This design was run with a modified .lib file in place of the original IHP SG13G2 PDK's. Gate delays, capacitances and power were changed (see the excerpt below), so these are not the results of the original IHP SG13G2. The PDK's .lef, .gds and wire RC files are unchanged.

==> config.mk <==
export PLATFORM = ihp-sg13g2
export DESIGN_NAME = uart_rx_deserializer_flat
export DESIGN_NICKNAME = d
export VERILOG_FILES = /design/src/rtl/uart_rx_if.sv /design/src/rtl/uart_rx_deserializer.sv /design/src/flat_wrapper.sv
export SDC_FILE = /design/constraint.sdc
export NUM_CORES = 1
export LEC_CHECK = 0
export ABC_AREA = 1
export ABC_CLOCK_PERIOD_IN_PS = 3400
export BUFFER_PORTS_ARGS = -buffer_cell sg13g2_buf_2
export CAP_MARGIN = 20
export CORE_MARGIN = 20
export CORE_UTILIZATION = 40
export DETAILED_ROUTE_END_ITERATION = 16
export LIB_FILES = /design/modified/sg13g2_stdcell_typ_1p20V_25C.lib
export PLACE_DENSITY_LB_ADDON = 0.08
export SLEW_MARGIN = 10
export SYNTH_ARGS = -nofsm -noshare
export SYNTH_HDL_FRONTEND = slang
export SYNTH_SLANG_ARGS = --single-unit
==> constraint.sdc <==
create_clock -name clk -period 3.4 [get_ports clk]
set_input_delay 0.34 -clock clk [delete_from_list [all_inputs] [get_ports clk]]
set_output_delay 0.34 -clock clk [all_outputs]
set_load 0.02 [all_outputs]
==> src/rtl/uart_rx_if.sv <==
// Serial-receive bundle: pin in, byte/strobe/status out.
// The slave side is the deserializer; the master side is whoever drives the pin and consumes bytes.
interface uart_rx_if;
  logic       rxd;
  logic [7:0] rx_data;
  logic       rx_ready;
  logic       frame_err;
  logic       busy;

  modport master (
    output rxd,
    input  rx_data,
    input  rx_ready,
    input  frame_err,
    input  busy
  );

  modport slave (
    input  rxd,
    output rx_data,
    output rx_ready,
    output frame_err,
    output busy
  );
endinterface

==> src/rtl/uart_rx_deserializer.sv <==
// 8N1 UART receiver: two-flop synchroniser, start-glitch rejection, 3-sample majority
// per bit, framing-error strobe and break hold-off. Feeds the PUF readout command path.
module uart_rx_deserializer #(
  parameter int CLKS_PER_BIT = 104
) (
  input  logic     clk,
  input  logic     rst,
  uart_rx_if.slave rx_if
);

  localparam int MID = CLKS_PER_BIT / 2;
  localparam int CW  = $clog2(CLKS_PER_BIT);

  localparam logic [CW-1:0] CNT_LAST = CW'(CLKS_PER_BIT - 1);
  localparam logic [CW-1:0] CNT_PRE  = CW'(MID - 1);
  localparam logic [CW-1:0] CNT_MID  = CW'(MID);
  localparam logic [CW-1:0] CNT_DEC  = CW'(MID + 1);

  generate
    if (CLKS_PER_BIT < 8) begin : g_bad_clks_per_bit
      $error("uart_rx_deserializer: CLKS_PER_BIT must be >= 8");
    end
  endgenerate

  typedef enum logic [2:0] {
    ST_IDLE,
    ST_START,
    ST_DATA,
    ST_STOP,
    ST_BREAK_WAIT
  } state_t;

  state_t        state_q, state_d;
  logic          rxd_meta_q, rxd_s_q;
  logic [CW-1:0] cnt_q, cnt_d;
  logic [2:0]    bit_idx_q, bit_idx_d;
  logic [7:0]    shift_q, shift_d;
  logic          samp0_q, samp0_d;
  logic          samp1_q, samp1_d;
  logic [7:0]    rx_data_q, rx_data_d;
  logic          rx_ready_q, rx_ready_d;
  logic          frame_err_q, frame_err_d;

  logic          maj;
  logic          cnt_last;
  logic          cnt_dec;

  // Synchroniser resets high so a reset never looks like a start bit.
  always_ff @(posedge clk or posedge rst) begin
    if (rst) begin
      rxd_meta_q <= 1'b1;
      rxd_s_q    <= 1'b1;
    end else begin
      rxd_meta_q <= rx_if.rxd;
      rxd_s_q    <= rxd_meta_q;
    end
  end

  always_ff @(posedge clk or posedge rst) begin
    if (rst) begin
      state_q     <= ST_IDLE;
      cnt_q       <= '0;
      bit_idx_q   <= '0;
      shift_q     <= '0;
      samp0_q     <= 1'b1;
      samp1_q     <= 1'b1;
      rx_data_q   <= '0;
      rx_ready_q  <= 1'b0;
      frame_err_q <= 1'b0;
    end else begin
      state_q     <= state_d;
      cnt_q       <= cnt_d;
      bit_idx_q   <= bit_idx_d;
      shift_q     <= shift_d;
      samp0_q     <= samp0_d;
      samp1_q     <= samp1_d;
      rx_data_q   <= rx_data_d;
      rx_ready_q  <= rx_ready_d;
      frame_err_q <= frame_err_d;
    end
  end

  // Third sample is the live synchronised value at the decision count.
  assign maj      = (samp0_q & samp1_q) | (samp0_q & rxd_s_q) | (samp1_q & rxd_s_q);
  assign cnt_last = (cnt_q == CNT_LAST);
  assign cnt_dec  = (cnt_q == CNT_DEC);

  always_comb begin
    state_d     = state_q;
    cnt_d       = cnt_q;
    bit_idx_d   = bit_idx_q;
    shift_d     = shift_q;
    samp0_d     = samp0_q;
    samp1_d     = samp1_q;
    rx_data_d   = rx_data_q;
    rx_ready_d  = 1'b0;
    frame_err_d = 1'b0;

    if (state_q == ST_START || state_q == ST_DATA || state_q == ST_STOP) begin
      cnt_d = cnt_last ? '0 : cnt_q + CW'(1);
      if (cnt_q == CNT_PRE) samp0_d = rxd_s_q;
      if (cnt_q == CNT_MID) samp1_d = rxd_s_q;
    end

    case (state_q)
      ST_IDLE: begin
        if (!rxd_s_q) begin
          cnt_d   = '0;
          state_d = ST_START;
        end
      end

      ST_START: begin
        if (cnt_dec && maj) begin
          cnt_d   = '0;
          state_d = ST_IDLE;
        end else if (cnt_last) begin
          bit_idx_d = '0;
          state_d   = ST_DATA;
        end
      end

      ST_DATA: begin
        if (cnt_dec) shift_d = {maj, shift_q[7:1]};
        if (cnt_last) begin
          bit_idx_d = bit_idx_q + 3'd1;
          if (bit_idx_q == 3'd7) state_d = ST_STOP;
        end
      end

      // Leave at the stop-bit centre so back-to-back frames get half a bit of slack.
      ST_STOP: begin
        if (cnt_dec) begin
          cnt_d = '0;
          if (maj) begin
            rx_data_d  = shift_q;
            rx_ready_d = 1'b1;
            state_d    = ST_IDLE;
          end else begin
            frame_err_d = 1'b1;
            state_d     = ST_BREAK_WAIT;
          end
        end
      end

      ST_BREAK_WAIT: begin
        if (rxd_s_q) state_d = ST_IDLE;
      end

      default: begin
        state_d = ST_IDLE;
        cnt_d   = '0;
      end
    endcase
  end

  assign rx_if.rx_data   = rx_data_q;
  assign rx_if.rx_ready  = rx_ready_q;
  assign rx_if.frame_err = frame_err_q;
  assign rx_if.busy      = (state_q != ST_IDLE);

endmodule
==> src/flat_wrapper.sv <==
// flat-port wrapper written by rule: the top's interface ports become plain ports
module uart_rx_deserializer_flat 
#(
  parameter int CLKS_PER_BIT = 104
)
  (clk, rst, rx_if_rxd, rx_if_rx_data, rx_if_rx_ready, rx_if_frame_err, rx_if_busy);
  uart_rx_if rx_if_i ();
  input  logic clk;
  input  logic rst;
  input wire logic [$bits(rx_if_i.rxd)-1:0] rx_if_rxd;
  output wire logic [$bits(rx_if_i.rx_data)-1:0] rx_if_rx_data;
  output wire logic [$bits(rx_if_i.rx_ready)-1:0] rx_if_rx_ready;
  output wire logic [$bits(rx_if_i.frame_err)-1:0] rx_if_frame_err;
  output wire logic [$bits(rx_if_i.busy)-1:0] rx_if_busy;
  assign rx_if_i.rxd = rx_if_rxd;
  assign rx_if_rx_data = rx_if_i.rx_data;
  assign rx_if_rx_ready = rx_if_i.rx_ready;
  assign rx_if_frame_err = rx_if_i.frame_err;
  assign rx_if_busy = rx_if_i.busy;
  uart_rx_deserializer #(.CLKS_PER_BIT(CLKS_PER_BIT)) u_core (.clk(clk), .rst(rst), .rx_if(rx_if_i));
endmodule
==> ihp-sg13g2_excerpts/config.mk <==
# Excerpt of ihp-sg13g2/config.mk
# The design's config.mk overrides what is set with ?=.
export DONT_USE_CELLS += \
sg13g2_lgcp_1 \
sg13g2_sighold \
sg13g2_slgcp_1 \
sg13g2_dfrbp_2
export MIN_ROUTING_LAYER    ?= Metal2
export MAX_ROUTING_LAYER    ?= Metal5
==> ihp-sg13g2_excerpts/tech.lef <==
# Excerpt of ihp-sg13g2/lef/sg13g2_tech.lef
LAYER Metal1
  TYPE ROUTING ;
  DIRECTION HORIZONTAL ;
  PITCH 0.42 ;
  WIDTH 0.16 ;
END Metal1
LAYER Metal2
  TYPE ROUTING ;
  DIRECTION VERTICAL ;
  PITCH 0.48 ;
  WIDTH 0.20 ;
END Metal2
LAYER Metal3
  TYPE ROUTING ;
  DIRECTION HORIZONTAL ;
  PITCH 0.42 ;
  WIDTH 0.20 ;
END Metal3
LAYER Metal4
  TYPE ROUTING ;
  DIRECTION VERTICAL ;
  PITCH 0.48 ;
  WIDTH 0.20 ;
END Metal4
LAYER Metal5
  TYPE ROUTING ;
  DIRECTION HORIZONTAL ;
  PITCH 0.42 ;
  WIDTH 0.20 ;
END Metal5
# Excerpt of ihp-sg13g2/lef/sg13g2_stdcell.lef
SITE CoreSite
  CLASS CORE ;
  SIZE 0.48 BY 3.78 ;
END CoreSite
==> ihp-sg13g2_excerpts/setRC.tcl <==
# Excerpt of ihp-sg13g2/setRC.tcl
# kohm/um and pF/um, for estimates until the routed wires are extracted.
set_layer_rc -layer Metal2 -resistance 2.53519E-03 -capacitance 1.69121E-04
set_layer_rc -layer Metal3 -resistance 1.54329E-03 -capacitance 1.82832E-04
set_layer_rc -layer Metal4 -resistance 6.31424E-04 -capacitance 1.66454E-04
set_layer_rc -layer Metal5 -resistance 6.84051E-04 -capacitance 8.57431E-05
set_wire_rc -signal -resistance 2.07259E-03 -capacitance 1.73072E-04
set_wire_rc -clock -resistance 2.48603E-03 -capacitance 1.44812E-04
==> ihp-sg13g2_excerpts/modified/cells.lib <==
/* modified .lib (not the original values) */
/* An excerpt, not the whole library; the values are the modified ones that the flow read. It holds,
   for a selection of cell families, the type with the most instances after synthesis (run 1). It
   also covers part of the worst setup path after synthesis (run 1). Some of that path's arcs have
   their delay table, with only the index points near the path's slews and loads. Where several
   tables fit an arc's edges, the slowest sets its delay; tables that set no delay on this path are
   left out. The other tables are samples, cut to their first index points. Everything else is left
   out. */
/* /design/modified/sg13g2_stdcell_typ_1p20V_25C.lib (modified) */
library (sg13g2_stdcell_typ_1p20V_25C) {
  delay_model : table_lookup;
  capacitive_load_unit (1,pf);
  leakage_power_unit : "1pW";
  time_unit : "1ns";
  voltage_unit : "1V";
  input_threshold_pct_fall : 50;
  input_threshold_pct_rise : 50;
  nom_voltage : 1.2;
  output_threshold_pct_fall : 50;
  output_threshold_pct_rise : 50;
  slew_lower_threshold_pct_fall : 20;
  slew_lower_threshold_pct_rise : 20;
  slew_upper_threshold_pct_fall : 80;
  slew_upper_threshold_pct_rise : 80;
  power_lut_template (POWER_7x7ds1) {
    variable_1 : input_transition_time;
    variable_2 : total_output_net_capacitance;
  }
  lu_table_template (TIMING_DELAY_7x7ds1) {
    variable_1 : input_net_transition;
    variable_2 : total_output_net_capacitance;
  }
  power_lut_template (passive_POWER_7x1ds1) {
    variable_1 : input_transition_time;
  }
  cell (sg13g2_a21oi_1) {
    area : 9.072;
    cell_leakage_power : 56.0937;
    pin (Y) {
      direction : "output";
      function : "!((A1*A2)+B1)";
      max_capacitance : 0.3;
      timing () {
        related_pin : "A1";
        timing_sense : negative_unate;
        timing_type : combinational;
        cell_rise (TIMING_DELAY_7x7ds1) {
          index_1 ("0.0186, 0.0966");
          index_2 ("0.001, 0.0234, 0.039");
          values ( \
            "0.0492557, 0.187638, 0.282173", \
            "0.0762802, 0.22172, 0.3167" \
          );
        }
      }
      internal_power () {
        related_pin : "B1";
        rise_power (POWER_7x7ds1) {
          index_1 ("0.0186, 0.0966, 0.174");
          index_2 ("0.001, 0.0234");
          values ( \
            "0.00255754, 0.00306783", \
            "0.00248975, 0.00278401", \
            "0.00266538, 0.00269671" \
          );
        }
      }
    }
    pin (A1) {
      direction : "input";
      capacitance : 0.00235086;
      rise_capacitance : 0.00232902;
      fall_capacitance : 0.0023727;
    }
    pin (A2) {
      direction : "input";
      capacitance : 0.0023786;
      rise_capacitance : 0.00241474;
      fall_capacitance : 0.00234246;
    }
    pin (B1) {
      direction : "input";
      capacitance : 0.00224507;
      rise_capacitance : 0.00230006;
      fall_capacitance : 0.00219008;
    }
  }
  cell (sg13g2_and3_1) {
    area : 12.7008;
    cell_leakage_power : 90.9304;
    pin (X) {
      direction : "output";
      function : "(A*B*C)";
      max_capacitance : 0.3;
      timing () {
        related_pin : "A";
        timing_sense : positive_unate;
        timing_type : combinational;
        cell_rise (TIMING_DELAY_7x7ds1) {
          index_1 ("0.0186, 0.0966");
          index_2 ("0.001, 0.0234");
          values ( \
            "0.0872034, 0.160543", \
            "0.118049, 0.191883" \
          );
        }
      }
    }
    pin (A) {
      direction : "input";
      capacitance : 0.00281465;
      rise_capacitance : 0.00280675;
      fall_capacitance : 0.00282254;
    }
    pin (B) {
      direction : "input";
      capacitance : 0.002791;
      rise_capacitance : 0.00283775;
      fall_capacitance : 0.00274424;
    }
    pin (C) {
      direction : "input";
      capacitance : 0.00279995;
      rise_capacitance : 0.00286004;
      fall_capacitance : 0.00273987;
    }
  }
  cell (sg13g2_buf_8) {
    area : 23.5872;
    cell_leakage_power : 422.541;
    pin (X) {
      direction : "output";
      function : "A";
      max_capacitance : 2.4;
      timing () {
        related_pin : "A";
        timing_sense : positive_unate;
        timing_type : combinational;
        cell_rise (TIMING_DELAY_7x7ds1) {
          index_1 ("0.0186, 0.0966");
          index_2 ("0.001, 0.1872");
          values ( \
            "0.0620161, 0.142869", \
            "0.103983, 0.186141" \
          );
        }
      }
    }
    pin (A) {
      direction : "input";
      capacitance : 0.00779486;
      rise_capacitance : 0.00792505;
      fall_capacitance : 0.00766468;
    }
  }
  cell (sg13g2_dfrbpq_1) {
    area : 48.9888;
    cell_leakage_power : 331.835;
    pin (Q) {
      direction : "output";
      function : "IQ";
      max_capacitance : 0.3;
      timing () {
        related_pin : "CLK";
        timing_sense : non_unate;
        timing_type : rising_edge;
        cell_rise (TIMING_DELAY_7x7ds1) {
          index_1 ("0.0186, 0.0966");
          index_2 ("0.001, 0.0234");
          values ( \
            "0.24541, 0.347843", \
            "0.304396, 0.407732" \
          );
        }
      }
    }
    pin (CLK) {
      direction : "input";
      capacitance : 0.00276968;
      rise_capacitance : 0.00296935;
      fall_capacitance : 0.00253673;
      internal_power () {
        rise_power (passive_POWER_7x1ds1) {
          index_1 ("0.0186, 0.0966, 0.174");
          values ( \
            "0.00740136, 0.00714254, 0.00716022" \
          );
        }
      }
    }
    pin (D) {
      direction : "input";
      capacitance : 0.00141962;
      rise_capacitance : 0.00140953;
      fall_capacitance : 0.00142972;
    }
    pin (RESET_B) {
      direction : "input";
      capacitance : 0.00508666;
      rise_capacitance : 0.00509659;
      fall_capacitance : 0.00507838;
    }
    ff (IQ,IQN) {
      clear : "RESET_B'";
      clocked_on : "CLK";
      next_state : "D";
    }
  }
  cell (sg13g2_inv_1) {
    area : 5.4432;
    cell_leakage_power : 32.7617;
    pin (Y) {
      direction : "output";
      function : "!(A)";
      max_capacitance : 0.3;
    }
    pin (A) {
      direction : "input";
      capacitance : 0.00283878;
      rise_capacitance : 0.00289001;
      fall_capacitance : 0.00278755;
    }
  }
  cell (sg13g2_inv_2) {
    area : 7.2576;
    pin (Y) {
      direction : "output";
      function : "!(A)";
      max_capacitance : 0.6;
      timing () {
        related_pin : "A";
        timing_sense : negative_unate;
        timing_type : combinational;
        cell_fall (TIMING_DELAY_7x7ds1) {
          index_1 ("0.0186, 0.0966, 0.174, 0.3294");
          index_2 ("0.001, 0.0468, 0.078");
          values ( \
            "0.0223206, 0.0924503, 0.136941", \
            "0.0441413, 0.151251, 0.200002", \
            "0.0554212, 0.195035, 0.252339", \
            "0.0695733, 0.26042, 0.334127" \
          );
        }
      }
    }
    pin (A) {
      direction : "input";
      capacitance : 0.00561813;
      rise_capacitance : 0.00571864;
      fall_capacitance : 0.00551762;
    }
  }
  cell (sg13g2_inv_4) {
    area : 10.8864;
    pin (Y) {
      direction : "output";
      function : "!(A)";
      max_capacitance : 1.2;
      timing () {
        related_pin : "A";
        timing_sense : negative_unate;
        timing_type : combinational;
        cell_fall (TIMING_DELAY_7x7ds1) {
          index_1 ("0.0966, 0.174, 0.3294");
          index_2 ("0.001, 0.0936, 0.156");
          values ( \
            "0.0412546, 0.151803, 0.20068", \
            "0.0515147, 0.195599, 0.253313", \
            "0.0643127, 0.261167, 0.335498" \
          );
        }
      }
    }
    pin (A) {
      direction : "input";
      capacitance : 0.0111089;
      rise_capacitance : 0.0113081;
      fall_capacitance : 0.0109096;
    }
  }
  cell (sg13g2_mux2_2) {
    area : 19.9584;
    cell_leakage_power : 238.155;
    pin (X) {
      direction : "output";
      function : "(!S*A0)+(S*A1)";
      max_capacitance : 0.6;
      timing () {
        related_pin : "S";
        timing_sense : negative_unate;
        timing_type : combinational;
        when : "(A0 * !A1)";
        cell_fall (TIMING_DELAY_7x7ds1) {
          index_1 ("0.0186, 0.0966, 0.174");
          index_2 ("0.001, 0.0468");
          values ( \
            "0.183954, 0.274337", \
            "0.222315, 0.312987", \
            "0.246818, 0.337267" \
          );
        }
      }
    }
    pin (A0) {
      direction : "input";
      capacitance : 0.00288296;
      rise_capacitance : 0.00292401;
      fall_capacitance : 0.0028419;
    }
    pin (A1) {
      direction : "input";
      capacitance : 0.00299028;
      rise_capacitance : 0.00303148;
      fall_capacitance : 0.00294909;
    }
    pin (S) {
      direction : "input";
      capacitance : 0.00524387;
      rise_capacitance : 0.00529214;
      fall_capacitance : 0.00519558;
    }
  }
  cell (sg13g2_nand2_1) {
    area : 7.2576;
    cell_leakage_power : 70.6837;
    pin (Y) {
      direction : "output";
      function : "!(A*B)";
      max_capacitance : 0.3;
      timing () {
        related_pin : "A";
        timing_sense : negative_unate;
        timing_type : combinational;
        cell_rise (TIMING_DELAY_7x7ds1) {
          index_1 ("0.0186, 0.0966");
          index_2 ("0.001, 0.0234, 0.039");
          values ( \
            "0.0381662, 0.145925, 0.218561", \
            "0.0734254, 0.217582, 0.292809" \
          );
        }
      }
    }
    pin (A) {
      direction : "input";
      capacitance : 0.00317452;
      rise_capacitance : 0.0032204;
      fall_capacitance : 0.00312864;
    }
    pin (B) {
      direction : "input";
      capacitance : 0.00327593;
      rise_capacitance : 0.00340563;
      fall_capacitance : 0.00314622;
    }
  }
  cell (sg13g2_nor2_1) {
    area : 7.2576;
    cell_leakage_power : 43.9495;
    pin (Y) {
      direction : "output";
      function : "!(A+B)";
      max_capacitance : 0.3;
      internal_power () {
        related_pin : "B";
        rise_power (POWER_7x7ds1) {
          index_1 ("0.0186, 0.0966");
          index_2 ("0.001, 0.0234, 0.039");
          values ( \
            "0.00227585, 0.00270153, 0.00270408", \
            "0.00219086, 0.00244346, 0.00247965" \
          );
        }
      }
    }
    pin (A) {
      direction : "input";
      capacitance : 0.00246295;
      rise_capacitance : 0.00243987;
      fall_capacitance : 0.00248604;
    }
    pin (B) {
      direction : "input";
      capacitance : 0.00236444;
      rise_capacitance : 0.00242414;
      fall_capacitance : 0.00230473;
    }
  }
  cell (sg13g2_nor2_2) {
    area : 10.8864;
    pin (Y) {
      direction : "output";
      function : "!(A+B)";
      max_capacitance : 0.3;
      timing () {
        related_pin : "A";
        timing_sense : negative_unate;
        timing_type : combinational;
        cell_rise (TIMING_DELAY_7x7ds1) {
          index_1 ("0.0186, 0.0966");
          index_2 ("0.001, 0.0234");
          values ( \
            "0.0350612, 0.0945207", \
            "0.055828, 0.121839" \
          );
        }
      }
    }
    pin (A) {
      direction : "input";
      capacitance : 0.00470069;
      rise_capacitance : 0.00466366;
      fall_capacitance : 0.00473772;
    }
    pin (B) {
      direction : "input";
      capacitance : 0.0045395;
      rise_capacitance : 0.00465841;
      fall_capacitance : 0.00442058;
    }
  }
  cell (sg13g2_nor3_2) {
    area : 16.3296;
    pin (Y) {
      direction : "output";
      function : "!(A+B+C)";
      max_capacitance : 0.6;
      timing () {
        related_pin : "B";
        timing_sense : negative_unate;
        timing_type : combinational;
        cell_rise (TIMING_DELAY_7x7ds1) {
          index_1 ("0.0186, 0.0966, 0.174");
          index_2 ("0.001, 0.0468");
          values ( \
            "0.0575808, 0.239762", \
            "0.0794268, 0.265654", \
            "0.0923864, 0.288961" \
          );
        }
      }
    }
    pin (A) {
      direction : "input";
      capacitance : 0.00466535;
      rise_capacitance : 0.00461207;
      fall_capacitance : 0.00471863;
    }
    pin (B) {
      direction : "input";
      capacitance : 0.00465896;
      rise_capacitance : 0.00465762;
      fall_capacitance : 0.00466029;
    }
    pin (C) {
      direction : "input";
      capacitance : 0.0045132;
      rise_capacitance : 0.00465195;
      fall_capacitance : 0.00437444;
    }
  }
  cell (sg13g2_xnor2_1) {
    area : 14.5152;
    cell_leakage_power : 126.599;
    pin (Y) {
      direction : "output";
      function : "!(A^B)";
      max_capacitance : 0.3;
      timing () {
        related_pin : "A";
        timing_sense : non_unate;
        timing_type : combinational;
        cell_rise (TIMING_DELAY_7x7ds1) {
          index_1 ("0.0186, 0.0966");
          index_2 ("0.001, 0.0234, 0.039");
          values ( \
            "0.0739787, 0.253524, 0.375832", \
            "0.111435, 0.297273, 0.420075" \
          );
        }
      }
    }
    pin (A) {
      direction : "input";
      capacitance : 0.00607153;
      rise_capacitance : 0.00610738;
      fall_capacitance : 0.00603569;
    }
    pin (B) {
      direction : "input";
      capacitance : 0.00549537;
      rise_capacitance : 0.00551838;
      fall_capacitance : 0.00547237;
    }
  }
}
The following results are with the modified .lib, not the original.
# After elaboration in Yosys (flattened, before gate mapping)
# Cells that the tools add are included.
[word_totals]
register_bits = 35
out_inout_bits = 11
romBits = 0
latch_bits = 0
input_bits = 3
mem_count = 0
mem_bits_rw = 0
[classes]
addsub = 2
n_div = 0
eq_ne = 17
reduce_logical = 13
n_mul = 0
bitwise = 5
n_shift = 0
order_cmp = 0
muxes = 25
[ops]
columns = ["op", "count"]
rows = [
  ["2-to-1 mux 7 bit", 5],
  ["2-to-1 mux 3 bit", 11],
  ["one-hot mux 7 bit (4 select lines)", 1],
  ["equality test 7 x 6 -> 1 bit (second input constant)", 3],
  ["one-hot mux 3 bit (5 select lines)", 1],
  ["!= test 2 x 1 -> 1 bit (second input constant)", 4],
  ["adder 7 x 1 -> 7 bit (second input constant)", 1],
  ["equality test 7 bit (second input constant)", 1],
  ["equality test 3 x 2 -> 1 bit (second input constant)", 2],
  ["equality test 3 bit (second input constant)", 2],
  ["2-to-1 mux 1 bit", 6],
  ["!= test 2 bit (second input constant)", 3],
  ["one-hot mux 3 bit (2 select lines)", 1],
  ["AND reduction 2 bit", 3],
  ["AND reduction 6 bit", 1],
  ["AND reduction 4 bit", 1],
  ["adder 3 x 1 -> 3 bit (second input constant)", 1],
  ["bitwise AND 1 bit", 3],
  ["equality test 3 x 1 -> 1 bit (second input constant)", 1],
  ["logical NOT 3 bit", 1],
  ["!= test 3 x 2 -> 1 bit (second input constant)", 1],
  ["AND reduction 3 bit", 1],
  ["nonzero test 3 bit", 1],
  ["logical OR 1 bit", 2],
  ["other kinds (4)", 5],
]

# Depth between registers and ports, before layout
# Gate-level depths: netlist (run 1).
[logic_depth]
word_depth = 6
mapped_depth = 12
mapped_depth_nobuf = 12

# Worst setup path after synthesis (run 1)
# OpenSTA, ideal clock, no wires.
[synth_path]
path_type = "reg-to-reg"
start = "register u_core.cnt_q[4]"
end = "register u_core.rx_data_q[0] (netlist: u_core.rx_if.rx_data[0])"
path_buffers = 0
setup_slack_ps = 2149
stages_incl_launch_ff = 8
setup_ps = 197
required_time_ps = 3203
arrival_time_ps = 1053
cell_sequence = "dfrbpq_1 > inv_4 > nor3_2 > inv_2 > nor2_2 > inv_2 > nor3_2 > mux2_2"
[synth_via]
elab_chain_len = 2
[synth_lines]
columns = ["element", "line", "text"]
rows = [
  ["start, declared", "uart_rx_deserializer.sv:35", "logic [CW-1:0] cnt_q, cnt_d;"],
  ["start signal, assigned", "uart_rx_deserializer.sv:72", "cnt_q <= cnt_d;"],
  ["equality test 7 x 6 -> 1 bit", "uart_rx_deserializer.sv:86", "assign cnt_dec = (cnt_q == CNT_DEC);"],
  ["AND reduction 3 bit (no source line)", "n/a", ""],
  ["end signal, assigned", "uart_rx_deserializer.sv:77", "rx_data_q <= rx_data_d;"],
  ["end, declared", "uart_rx_deserializer.sv:40", "logic [7:0] rx_data_q, rx_data_d;"],
]
# No other way between the ends.
# A chain may end at the register's enable or synchronous reset.

# Worst setup path after layout (run 1)
# Ends and elaborated chain as after synthesis.

# Use of the excerpt's cells after synthesis (run 1)
[synth_cell_usage]
columns = ["cell", "count", "total_area_um2"]
rows = [
  ["nor2_1", 47, 341.1],
  ["dfrbpq_1", 35, 1714.6],
  ["inv_1", 35, 190.5],
  ["a21oi_1", 26, 235.9],
  ["nor2_2", 7, 76.2],
  ["inv_2", 4, 29.0],
  ["xnor2_1", 3, 43.5],
  ["and3_1", 3, 38.1],
  ["inv_4", 3, 32.7],
  ["nor3_2", 2, 32.7],
  ["nand2_1", 2, 14.5],
  ["buf_8", 1, 23.6],
  ["mux2_2", 1, 20.0],
  ["types not in the excerpt (9)", 31, 333.8],
  ["total", 200, 3126.2],
]

# Cell delays on the worst setup path before layout (run 1)
# OpenSTA, ideal clock, no wires.
[synth_path_start]
path_type = "reg-to-reg"
launch_clk_at_ns = 0.0000
[synth_path_arcs]
columns = ["cell", "arc", "edge_in_out", "input_slew_ns", "load_pF", "arc_delay_ns"]
rows = [
  ["dfrbpq_1", "CLK->Q", "rise->rise", 0.0000, 0.0222, 0.3282],
  ["inv_4", "A->Y", "rise->fall", 0.1549, 0.0072, 0.0580],
  ["nor3_2", "B->Y", "fall->rise", 0.0417, 0.0114, 0.1056],
  ["inv_2", "A->Y", "rise->fall", 0.0970, 0.0072, 0.0588],
  ["nor2_2", "A->Y", "fall->rise", 0.0396, 0.0081, 0.0602],
  ["inv_2", "A->Y", "rise->fall", 0.0526, 0.0110, 0.0507],
  ["nor3_2", "C->Y", "fall->rise", 0.0369, 0.0253, 0.1447],
  ["mux2_2", "S->X", "rise->fall", 0.1720, 0.0014, 0.2470],
]
[synth_path_end]
arrival_time_ns = 1.0533
required_time_ns = 3.2028
setup_slack_ns = 2.1494

The following results are with the modified .lib, not the original.
==> run summary, run 1 <==
Hold violation count in the final report: 0. The run finished with clean final reports. After synthesis, the cell types taking the most area are sg13g2_dfrbpq_1, sg13g2_nor2_1, sg13g2_a21oi_1, sg13g2_inv_1, sg13g2_nor2b_1. The final antenna-violating net count was 0; the wire length reported by the detailed router was 4650 µm.

The final count of pins violating max slew is 0. Reg-to-reg startpoint: u_core.cnt_q[4]$_DFF_PP0_. The biggest area contributor in the post-synthesis netlist is sg13g2_dfrbpq_1. The clock period minus final worst setup slack is 1.50 ns.

The critical path launch point type is a register. The worst setup path is captured at a register. The proportion of layout cells with a drive suffix above 1 is 19.4%. The max-fanout violation count came out at 0. Netlist area before placement: 3130 µm².

Dividing total power by cell area gives a power density of 203 nW/µm². The via count of the first global-routing pass came out at 1,344. TritonCTS built the clock tree. On the worst path, the slowest cell contributes a delay of 0.38 ns. The number of warning messages in the yosys log was 1. The most common cell in the synthesized netlist is sg13g2_nor2_1. Setup repair after global routing left no endpoint under its margin. Entering global routing, the biggest net connects 9 pins.

The floorplan step set the die height to 128 µm. The logs give 9 for the total CTS buffers and 0 for the tap cell count. In this run, post-CTS repair resized a total of 0 instances. The tree built by TritonCTS fans out to 35 sinks. The filler cells instantiated in the layout total 445. In this run the worst path has a maximum fanout of 8.

The setup check on the worst reg-to-reg path leaves a slack of 1.90 ns. 14 I/O pins were placed. The endpoint identified for the worst register-to-register timing path is u_core.rx_if.rx_data[0]$_DFFE_PP0P_. The number of placed instances, taps included, is 218. The number of max-cap violations was 0. The logs give 0.228 ns for the hold slack and 0 for the cts-stage hold buffer count.

The utilization of the core after routing came out at 46.8%. Counting every instance in the synthesized netlist gives 200. Number of nets in the layout: 232. In the routed layout, each cell is associated on average with a via count of 5.64.

The die covers 16,500 µm². In this run the tool buffered the top-level ports with 13 buffer cells. The number of antenna violations at the first check in global routing is 0, and the area share of the leading cell type in the synthesized netlist is 54.8%. Sorting the synthesized cells by how often they occur yields sg13g2_nor2_1, sg13g2_dfrbpq_1, sg13g2_inv_1, sg13g2_a21oi_1, sg13g2_nor2b_1.

The worst pin sits at a relative slew slack of 89.4%. The total number of cells along the worst setup path works out to 8. The total area inside the core boundary comes to 7300 µm². The path type of the worst setup path was reg2reg. The tree is rooted in a sg13g2_buf_4.

Walking the worst path, the cells encountered are inv_4 > nor3_2 > inv_2 > nor2_2 > inv_2 > nor3_2 > buf_1 > mux2_2. The net count after synthesis is 203. Counting along the longest clock path gives a buffer depth of 2. For the overall via count from detail_route, the log shows 1,308. After synthesis, the netlist uses 22 different library cells. For the pin with the worst max-slew slack, the measured transition is 0.267 ns. Excluding fillers, the count of instances in the completed layout stands at 232. Once the floorplan was initialized, standard cells occupied 42.8% of the core. H-tree depth: 3. The area growth from synthesis to layout was 9.40%. In this run the worst setup path begins at u_core.cnt_q[4]$_DFF_PP0_. Dividing the detail-routed wire length by the instance count gives 20.1 µm. The logs give 3500 µm for the placed wire-length estimate and 1.56 ns for the arrival time at the worst endpoint. The run gives 0 ns as the setup total negative slack. The floorplan has 22 rows. After global routing, the most crowded layer is Metal2.

The pre-antenna-repair detailed-routing pass consisted of 4 iterations. The sequential fraction of the synthesis area came out at 54.8%. The worst-case IR drop observed on VDD is 0.00169 V. The min-delay analysis places its worst path in the category in2reg. Global routing used 4.32% of the available tracks across all layers. Following the worst setup path forward leads to its endpoint at u_core.rx_if.rx_data[0]$_DFFE_PP0P_.

The run gives 0 as the total overflow reported by the global router. The logs give 50 for the DRC violation total after the first TritonRoute iteration and 6.95% for the Metal3 usage in global routing. The required time of the worst setup path is 3.46 ns.

Among cell families on the critical path, the largest total delay comes from buffers and inverters. In the synthesized netlist the dominant register cell turns out to be sg13g2_dfrbpq_1. The number of post-CTS setup repair buffers is 0, and the Metal4 track demand over resource in global routing is 0.377%. For this run, the top clock speed supported by timing is 668 MHz. The total DRC errors in the routed layout was 0; the final cycle utilization of the critical path was 44.0%. The depth of the worst register-to-register path works out to 8. Counting flops and latches in the post-synthesis netlist gives 35. The slowest stage of the critical path belongs to the cell sg13g2_dfrbpq_1.

The repair_antennas step left the layout with diodes totalling 0. After clock tree synthesis, the clock-pin slew on the worst setup and hold paths is 0.04 ns. The horizontal die dimension was 128 µm; the count of final setup violators was 0.

For the worst-skew pair, the clock arrives at the later sink with an insertion delay of 0.25 ns. Summed over all cells, the static leakage comes to 191 nW. Together, buffers and inverters on the worst path number 4. The maximum clock skew at final layout was 0.00564 ns; the synthesized area per cell was 15.6 µm². The wire length of the first global-routing pass was 7770 µm; the routability congestion estimate was 0.470. Global routing consumed, on the Metal2 layer, 10.4% of the routing resources.
==> worst min-delay path by stage <==
stage                     slack (ns)  depth (start not counted)                   startpoint                           to
after floorplan                 0.29                          0  u_core.rxd_meta_q$_DFF_PP1_     u_core.rxd_s_q$_DFF_PP1_
after global placement          0.31                          0  u_core.rxd_meta_q$_DFF_PP1_     u_core.rxd_s_q$_DFF_PP1_
after detailed placement        0.30                          0  u_core.rxd_meta_q$_DFF_PP1_     u_core.rxd_s_q$_DFF_PP1_
after CTS                       0.22                          2                    rx_if_rxd  u_core.rxd_meta_q$_DFF_PP1_
after global routing            0.20                          2                    rx_if_rxd  u_core.rxd_meta_q$_DFF_PP1_
final                           0.23                          2                    rx_if_rxd  u_core.rxd_meta_q$_DFF_PP1_
==> worst register-to-register path, stage by stage (launching register included) <==
cell and delay (ns):
sg13g2_dfrbpq_1 0.38, sg13g2_inv_4 0.06, sg13g2_nor3_2 0.13, sg13g2_inv_2 0.07
sg13g2_nor2_2 0.07, sg13g2_inv_2 0.06, sg13g2_nor3_2 0.09, sg13g2_buf_1 0.21
sg13g2_mux2_2 0.25
==> sequential cells by signal, indices dropped and copies added (netlist names) <==
register	count
u_core.cnt_q	7
u_core.shift_q	8
u_core.state_q	3
u_core.rxd_meta_q	1
u_core.rx_if.rx_data	8
u_core.samp0_q	1
u_core.bit_idx_q	3
u_core.rx_if.frame_err	1
u_core.rx_if.rx_ready	1
u_core.rxd_s_q	1
u_core.samp1_q	1
==> power breakdown <==
group	switching [W]	total (W)	internal [W]
registers	0.0000155	0.000410	0.000395
clock network	0.0000962	0.000163	0.0000663
logic	0.0000772	0.000123	0.0000456
==> cell families (layout without fill, tap and decap cells) <==
family | after synthesis | in the layout | share of synthesized area, %
buffers and inverters | 44 | 76 | 9.11
AO/OA/AOI/OAI | 30 | 30 | 9.40
AND/OR/NAND/NOR | 86 | 86 | 24.0
multiplexers | 2 | 2 | 1.22
flip-flops | 35 | 35 | 54.8
XOR/XNOR | 3 | 3 | 1.39
==> cell usage in the layout, fill, tap and decap left out <==
cell / instances
sg13g2_a21oi_1: 26
sg13g2_a21oi_2: 4
sg13g2_and3_1: 3
sg13g2_and4_1: 1
sg13g2_buf_1: 7
sg13g2_buf_2: 13
sg13g2_buf_4: 9
sg13g2_dfrbpq_1: 35
sg13g2_inv_1: 40
sg13g2_inv_2: 4
sg13g2_inv_4: 3
sg13g2_mux2_1: 1
sg13g2_mux2_2: 1
sg13g2_nand2_1: 2
sg13g2_nand2_2: 1
sg13g2_nor2_1: 47
sg13g2_nor2_2: 7
sg13g2_nor2b_1: 11
sg13g2_nor3_1: 10
sg13g2_nor3_2: 2
sg13g2_nor4_1: 1
sg13g2_nor4_2: 1
sg13g2_xnor2_1: 3
==> layout make-up <==
| type | count | area (µm²) | share of cell area, % |
|---|---|---|---|
| clock buffer | 9 | 131 | 3.82 |
| clock inverter | 5 | 27.2 | 0.796 |
| inverter | 42 | 252 | 7.37 |
| multi-input combinational | 121 | 1130 | 32.9 |
| sequential | 35 | 1710 | 50.1 |
| timing repair buffer | 20 | 169 | 4.93 |
==> routing by layer <==
layer | wire [µm] | share of wire, %
Metal3 | 2030 | 44
Metal2 | 2470 | 53
Metal4 | 151 | 3.2
Metal5 | 0 | 0
==> per-stage QoR <==
| stage | cell area, µm² | worst slack [ns] | power (W) |
|---|---|---|---|
| floorplan | 3130 | 1.86 | 0.000508 |
| global placement | 3260 | 1.97 | 0.000535 |
| detailed placement | 3260 | 1.92 | 0.000538 |
| CTS | 3420 | 1.90 | 0.000702 |
| global route | 3420 | 1.75 | 0.000745 |
| finish | 3420 | 1.90 | 0.000696 |
Power figures use the tool's default switching activity.
==> inputs of run 2 (changes only) <==
--- a/config.mk
+++ b/config.mk
@@ -5,8 +5,8 @@
 export SDC_FILE = /design/constraint.sdc
 export NUM_CORES = 1
 export LEC_CHECK = 0
-export ABC_AREA = 1
-export ABC_CLOCK_PERIOD_IN_PS = 3400
+export ABC_AREA = 0
+export ABC_CLOCK_PERIOD_IN_PS = 1460
 export BUFFER_PORTS_ARGS = -buffer_cell sg13g2_buf_2
 export CAP_MARGIN = 20
 export CORE_MARGIN = 20
==> constraint.sdc (replaced) <==
create_clock -name clk -period 1.46 [get_ports clk]
set_input_delay 0.146 -clock clk [delete_from_list [all_inputs] [get_ports clk]]
set_output_delay 0.146 -clock clk [all_outputs]
set_load 0.02 [all_outputs]
The following results are with the modified .lib, not the original.
==> run 2 against run 1 <==
Effect of this change:
- the flow now finishes with violations (negative setup slack)
- largest cell class unchanged
- clock power rose by 130%
- synthesized area fell by 5.2%
- critical path type unchanged
- final cell count fell by 3.4%
- setup slack got worse by 2.0 ns
- non-clock buffer count rose by 40
==> run summary, run 2 <==
Post-detailed-route via-to-cell ratio: 5.87 (+4.1%). The biggest area contributor in the post-synthesis netlist is sg13g2_dfrbpq_1. The total buffers and inverters traversed by the critical path is 2 (-2), and the total DRC errors in the routed layout is 0 (unchanged). Setup repair after global routing could not meet its margin everywhere.

The library cells used most frequently in the layout, excluding fill and tap cells, are sg13g2_buf_1, sg13g2_dfrbpq_1, sg13g2_buf_2. The max-fanout violation count is 0 (unchanged). By area the synthesized netlist is led by sg13g2_dfrbpq_1, sg13g2_mux2_1, sg13g2_o21ai_1, sg13g2_nand2_1, sg13g2_nor2_1. The library cell used most frequently in the layout, excluding fill and tap cells, is sg13g2_buf_1. The synthesized area per cell works out to 19.4 µm² (+24%). For the effective utilization at floorplan, the log shows 41.7% (-1.1 points). The vertical die dimension came out at 126 µm (-1.8%). The tools report the cts-stage hold buffer count as 0 (unchanged). DRC violation total after the first TritonRoute iteration: 29 (-42%). Final antenna-violating net count: 0 (unchanged). The tools report the count of final setup violators as 7 (+7). The worst setup path is captured at a register.

The distinct cell type count after synthesis is 28 (+27%). For the cell area reported after detailed placement, the log shows 3330 µm² (+2.1%). The critical path goes through buf_2 > nand2_2 > or4_1 > a221oi_1 > buf_1 > o21ai_1 > a21oi_1. The simple-gate share of the synthesized area was 18.1% (-6.0 points); the clock latency of the later-clocked register in the worst-skew pair was 0.25 ns (about the same). The run finished, with violations left.

The dominant combinational cell family by area after synthesis is simple AND/OR/NAND/NOR gates. The tools report the origin of the worst min-delay path as rx_if_rxd. The run gives 224 (-3.4%) as the number of nets in the layout.

First element of the critical path: u_core.cnt_q[5]$_DFF_PP0_. The mux cell area share after synthesis is 11.0% (+9.8 points). The total overflow reported by the global router is 0 (unchanged).

The critical path launch point type was a register. The sequential fraction of the synthesis area was 57.9% (+3.0 points). The total CTS buffers came out at 9 (unchanged). The critical path's top delay family is compound AO/OA/AOI/OAI gates. The leakage component of the power is 173 nW (-9.5%), and the horizontal die dimension is 126 µm (-1.8%). The netlist area before placement came out at 2960 µm² (-5.2%).

The maximum clock insertion buffer count was 2 (unchanged); the synthesized-area fraction occupied by ao, oa, aoi and oai cells was 7.35% (-2.1 points). The checks that failed: negative setup slack. In this run the critical register-to-register path is launched from u_core.cnt_q[5]$_DFF_PP0_. The critical path is of the reg2reg type.

Placed wire-length estimate: 3660 µm (+4.4%). TritonCTS built the clock tree. The final count of pins violating max slew was 0 (unchanged).

The total global-route track usage was 4.68% (+0.35 points). Post-route worst setup slack: -0.0656 ns (-1.97 ns). The run gives 156 (-23%) as the net count after synthesis. The slowest stage of the critical path belongs to the cell sg13g2_dfrbpq_1. The run gives 1.52 ns (-1.94 ns) as the required time of the worst setup path. The clock period minus final worst setup slack is 1.53 ns (+0.0294 ns), and the hold violation count in the final report is 0 (unchanged). The tree is rooted in a sg13g2_buf_4.

The port buffer count works out to 13 (unchanged). The hold-critical path endpoint is u_core.rxd_meta_q$_DFF_PP1_. For the cell area after layout, the log shows 3710 µm² (+8.5%). The I/O pin count is 14 (unchanged), and the area share of the leading cell type in the synthesized netlist is 57.9% (+3.0 points).

The most frequently used flop master after synthesis was sg13g2_dfrbpq_1. Class of the tightest hold or removal check: in2reg. The run gives 52.2% (+5.4 points) as the utilization of the core after routing.

Sorting the synthesized cells by how often they occur yields sg13g2_dfrbpq_1, sg13g2_mux2_1, sg13g2_inv_1, sg13g2_nand2_1. The H-tree depth was 3 (unchanged); the worst-margin pin slew was 0.253 ns (-0.0140 ns). The depth of the worst register-to-register path is 7 (-1), and the wire length reported by the detailed router is 4970 µm (+6.9%). The maximum clock skew at final layout came out at 0.00445 ns (-0.00119 ns). Number of rows created at floorplan: 22 (unchanged).

In the post-synthesis netlist, the cell with the most instances is sg13g2_dfrbpq_1. For the timing-limited maximum frequency, the log shows 655 MHz (-1.9%). The run gives 8110 µm (+4.5%) as the wire length of the first global-routing pass.

The number of instances in the synthesized netlist came out at 153 (-24%). The via count of the first global-routing pass was 1,346 (+0.15%). The worst register-to-register path ends at u_core.state_q[0]$_DFFE_PP0P_. The number of antenna cells inserted was 0 (unchanged); the register-to-register setup slack was -0.07 ns (-1.97 ns).

The biggest fanout along the worst timing path is 3 (-5). The tools report the area of the placeable core as 7110 µm² (-2.7%). The run gives 35 (unchanged) as the TritonCTS sink count. The worst hold path stage count was 2 (unchanged); the total number of cells along the worst setup path was 7 (-1). The ratio of total power to cell area was 493 nW/µm² (+140%). The number of iterations in the first detailed-routing pass is 4 (unchanged), and the tap cell count is 0 (unchanged). Compared with the post-synthesis result, the final layout area differs by 25.2%. The proportion of layout cells with a drive suffix above 1 is 24.1% (+4.7 points), and the number of warning messages in the yosys log is 1 (unchanged).

The routability congestion estimate is 0.459 (-2.4%), and the number of max-cap violations is 0 (unchanged). The logs give 9 (unchanged) for the maximum number of pins on one net before global-route repair and 89.9% (+0.56 points) for the remaining max-slew budget at the tightest pin. The overall via count from detail_route is 1,315 (+0.54%), and the xor and xnor fraction of the mapped netlist area is 2.45% (+1.1 points). The final cycle utilization of the critical path is 104% (+60 points). Number of antenna violations at the first check in global routing: 0 (unchanged).

For the peak supply drop, the log shows 0.00455 V (+170%). For the arrival time at the worst endpoint, the log shows 1.58 ns (+0.02 ns). For the die outline area, the log shows 15,900 µm² (-3.6%). The average wire length per cell after detail routing was 22.2 µm (+11%).

The CTS clock-pin slew for the worst setup and hold paths works out to 0.04 ns (about the same). The number of synthesized register bits is 35 (unchanged), and the maximum cell stage delay along the critical path is 0.29 ns (-0.09 ns).
run 2: cell types whose count changed after synthesis, moves of 4 or more:
cell            change
sg13g2_o21ai_1     +11
sg13g2_a21oi_2      -4
sg13g2_nor2_1      -36
sg13g2_nor2b_1      -6
sg13g2_nand2_1     +10
sg13g2_nor2_2       -7
sg13g2_a21oi_1     -20
sg13g2_nand3_1      +4
sg13g2_inv_1       -23
sg13g2_inv_2        -4
sg13g2_mux2_1      +17
sg13g2_nor3_1       -4
run 2: where the power goes:
| part | internal, W | switching, W |
|---|---|---|
| clock | 0.000154 | 0.000224 |
| combinational | 0.000203 | 0.000227 |
| sequential | 0.000972 | 0.0000491 |
| total | 0.00133 | 0.000500 |
run 2: per-stage QoR:
stage,setup TNS (ns),instances,setup WS (ns),hold slack (ns),power [W]
2_1_floorplan,-0.0302,153,-0.0302,0.222,0.00127
3_3_place_gp,-0.100,200,-0.0304,0.293,0.00139
3_5_place_dp,-0.248,200,-0.0839,0.291,0.00140
4_1_cts,-0.268,218,-0.0481,0.0133,0.00180
5_1_grt,-3.19,224,-0.167,0.00953,0.00195
6_report,-0.180,224,-0.0656,0.0275,0.00183
run 2: layout make-up:
| type | instances | area, µm² |
|---|---|---|
| Fill cell | 411 | 3390 |
| Sequential cell | 35 | 1720 |
| Multi-Input combinational cell | 103 | 1220 |
| Timing Repair Buffer | 60 | 548 |
| Clock buffer | 9 | 131 |
| Inverter | 12 | 67.1 |
| Clock inverter | 5 | 27.2 |
run 2: worst max-delay path by stage:
| stage | endpoint | slack (ns) |
|---|---|---|
| floorplan | u_core.state_q[2]$_DFFE_PP0P_ | -0.03 |
| global placement | u_core.state_q[1]$_DFFE_PP0P_ | -0.03 |
| detailed placement | u_core.state_q[2]$_DFFE_PP0P_ | -0.08 |
| CTS | u_core.state_q[2]$_DFFE_PP0P_ | -0.05 |
| global route | u_core.state_q[0]$_DFFE_PP0P_ | -0.17 |
| finish | u_core.state_q[0]$_DFFE_PP0P_ | -0.07 |
run 2: kinds of logic after synthesis:
kind of cell	after synthesis
buffers and inverters	15
muxes	18
DFF	35
and+or+nand+nor	58
AOI/OAI and AO/OA	22
xor gates and xnor gates	5
run 2: routing by layer:
layer / track usage (%) / wire length [µm] / vias to the layer above
Metal1: - / - / 698
Metal2: 11.8 / 2700 / 587
Metal3: 7.32 / 2120 / 28
Metal4: 0.150 / 145 / 2
Metal5: 0 / 10 / -
run 2: timing repair:
item | CTS | global route
setup endpoints to repair | 16 | 32
pin swaps | 2 | 13
setup buffers | 4 | 7
resized for setup | 8 | 20
==> inputs of run 3 (changes only) <==
--- a/config.mk
+++ b/config.mk
@@ -10,7 +10,7 @@
 export BUFFER_PORTS_ARGS = -buffer_cell sg13g2_buf_2
 export CAP_MARGIN = 20
 export CORE_MARGIN = 20
-export CORE_UTILIZATION = 40
+export CORE_UTILIZATION = 35
 export DETAILED_ROUTE_END_ITERATION = 16
 export LIB_FILES = /design/modified/sg13g2_stdcell_typ_1p20V_25C.lib
 export PLACE_DENSITY_LB_ADDON = 0.08
The following results are with the modified .lib, not the original.
==> run 3 against run 2 <==
Effect of this change:
- the flow still finishes with violations (negative setup slack)
- register-to-register slack worse by 0.02 ns
- clock skew up 0.00097 ns
- first-iteration DRC count rose by 45%
- routed wire length increased by 3.1%
- clock power up 4%
- combinational power down 8.4%
- flip-flop and latch count did not move
- non-clock buffer count is 2 lower
- sequential power hardly changed
- hold slack worse by 0.0033 ns
- clock-buffer cell count grew 2
- sequential share of layout area up 0.69 points
- largest power group unchanged
==> run summary, run 3 (synthesis gave the netlist of run 2 again) <==
The wire length reported by the detailed router is 5130 µm (+3.1%), and the via count of the first global-routing pass is 1,318 (-2.1%). The logs give 0 (unchanged) for the total overflow reported by the global router and 25 (+18) for the count of final setup violators. The routability congestion estimate is 0.469 (+2.2%), and the number of standard cells in the final layout excluding fillers is 224 (unchanged).

The tools report the DRC violation total after the first TritonRoute iteration as 42 (+45%). The logs give -0.902 ns (-0.722 ns) for the setup total negative slack and 0 (unchanged) for the number of max-cap violations. For the die outline area, the log shows 17,400 µm² (+9.6%). The hold violation count in the final report was 0 (unchanged); the total CTS buffers was 9 (unchanged).

Setup repair after global routing could not meet its margin everywhere. The clock period minus final worst setup slack was 1.55 ns (+0.0238 ns); the timing-limited maximum frequency was 645 MHz (-1.5%). The logs give 0 (unchanged) for the number of antenna cells inserted and 0.00542 ns (+0.000970 ns) for the maximum clock skew at final layout.

The area used by sequential logic in the layout is 1720 µm² (+0.11%), and the Metal2 layer wirelength in the final routing is 2750 µm (+2.1%). The final count of pins violating max slew came out at 0 (unchanged). Worst-margin pin slew: 0.264 ns (+0.0113 ns). For the maximum clock insertion buffer count, the log shows 2 (unchanged). The checks that failed: negative setup slack. For the total DRC errors in the routed layout, the log shows 0 (unchanged). The class of the tightest hold or removal check is in2reg. Category of the worst setup path capture point: a register. The post-detailed-route via-to-cell ratio came out at 5.91 (+0.68%). The tap cell count came out at 0 (unchanged).

The TritonCTS sink count is 35 (unchanged). The final antenna-violating net count is 0 (unchanged). The CTS clock-pin slew for the worst setup and hold paths is 0.05 ns (about the same), and the H-tree depth is 3 (unchanged). The run finished, with violations left.

The critical path starts at u_core.cnt_q[1]$_DFF_PP0_. The run gives 89.5% (-0.45 points) as the remaining max-slew budget at the tightest pin. The run gives 2230 µm (+5.1%) as the sum of Metal3 wire segment lengths after detailed routing.

The run gives 0 (unchanged) as the max-fanout violation count. The wire length on Metal4 was 145 µm (unchanged); the area of the placeable core was 7970 µm² (+12%). The leakage component of the power was 216 nW (+25%); the number of nets in the layout was 222 (-0.89%).

The arrival time at the worst endpoint is 1.60 ns (+0.02 ns). The logs give 8160 µm (+0.53%) for the wire length of the first global-routing pass and 0 (unchanged) for the number of antenna violations at the first check in global routing. The area of the multi-input gates came out at 1190 µm² (-2.5%). The startpoint identified for the worst hold timing path is rx_if_rxd. Utilization of the core after routing: 45.9% (-6.3 points). The run gives 0 (unchanged) as the cts-stage hold buffer count. Number of iterations in the first detailed-routing pass: 4 (unchanged).

The clock latency of the later-clocked register in the worst-skew pair is 0.25 ns (about the same), and the average wire length per cell after detail routing is 22.9 µm (+3.1%). TritonCTS built the clock tree. The vertical die dimension is 132 µm (+4.7%). Path type of the worst setup path: reg2reg. The effective utilization at floorplan is 37.2% (-4.5 points). The run gives 1.51 ns (about the same) as the required time of the worst setup path. The biggest fanout along the worst timing path is 3 (unchanged), and the ratio of total power to cell area is 498 nW/µm² (+1.0%). The top cell types in the final layout, fill and taps aside, are sg13g2_buf_1, sg13g2_dfrbpq_1, sg13g2_buf_2. The I/O pin count was 14 (unchanged); the overall via count from detail_route was 1,324 (+0.68%).

From synthesis to final layout, the design area changed by 23.5%. The worst slack at placement was -0.0773 ns (+0.00662 ns). STA classifies the critical path startpoint as a register. The number of rows created at floorplan came out at 23 (+4.5%). The placed wire-length estimate was 3820 µm (+4.5%); the peak supply drop was 0.00687 V (+51%). The proportion of layout cells with a drive suffix above 1 was 21.4% (-2.7 points); the port buffer count was 13 (unchanged). The total global-route track usage was 4.31% (-0.37 points).

In this run the clock root is driven by a sg13g2_buf_4. The horizontal die dimension is 132 µm (+4.7%), and the number of placed instances, taps included is 200 (unchanged). For the maximum number of pins on one net before global-route repair, the log shows 9 (unchanged). The startpoint identified for the worst register-to-register timing path is u_core.cnt_q[1]$_DFF_PP0_. The library cell used most frequently in the layout, excluding fill and tap cells, is sg13g2_buf_1. The tools report the fill cell total of the finished layout as 485 (+18%).

The final cycle utilization of the critical path is 106% (+1.6 points), and the post-route worst setup slack is -0.0894 ns (-0.0238 ns).
-- run 3: cell type report --
type	instances	share of cell area (%)
clock buffer	11	3.97
timing repair buffer	58	13.9
sequential	35	47.1
clock inverter	5	0.744
multi-input combinational	103	32.4
inverter	12	1.93
-- run 3: stage by stage --
stage	power, W	instance area (µm²)	hold slack (ns)
floorplan	0.00127	2960	0.222
global placement	0.00139	3340	0.291
detailed placement	0.00140	3340	0.292
CTS	0.00183	3580	0.0161
global route	0.00192	3660	0.0102
finish	0.00182	3660	0.0243
-- run 3: final timing paths --
kind	endpoint	slack [ns]	depth (start not counted)
setup / recovery	u_core.state_q[2]$_DFFE_PP0P_	-0.09	5
hold / removal	u_core.rxd_meta_q$_DFF_PP1_	0.02	2
setup reg to reg	u_core.state_q[2]$_DFFE_PP0P_	-0.09	5
hold reg to reg	u_core.rxd_s_q$_DFF_PP1_	0.33	0
max in group asynchronous	u_core.bit_idx_q[2]$_DFFE_PP0P_	0.71	4
min in group asynchronous	u_core.rxd_meta_q$_DFF_PP1_	0.20	2
-- run 3: critical path, cell delays in order, from the launching register on --
cell             delay (ns)
sg13g2_dfrbpq_2        0.30
sg13g2_nand3b_1        0.20
sg13g2_or4_1           0.29
sg13g2_a221oi_1        0.26
sg13g2_and3_1          0.18
sg13g2_nand2b_1        0.12
-- run 3: report_power, final --
group	switching, W	internal (W)
Combinational	0.000202	0.000191
Sequential	0.0000585	0.000975
Clock	0.000230	0.000164
-- run 3: repair_timing --
item | 4_1_cts | 5_1_grt
setup endpoints to repair | 26 | 30
setup buffers | 5 | 4
pin swaps | 8 | 8
gates resized for setup | 11 | 12
-- run 3: routing by layer --
layer   GRT usage, %  part of all wire (%)
Metal5             0                     0
Metal4        0.0540                   2.8
Metal3          6.70                    43
Metal2          11.0                    54
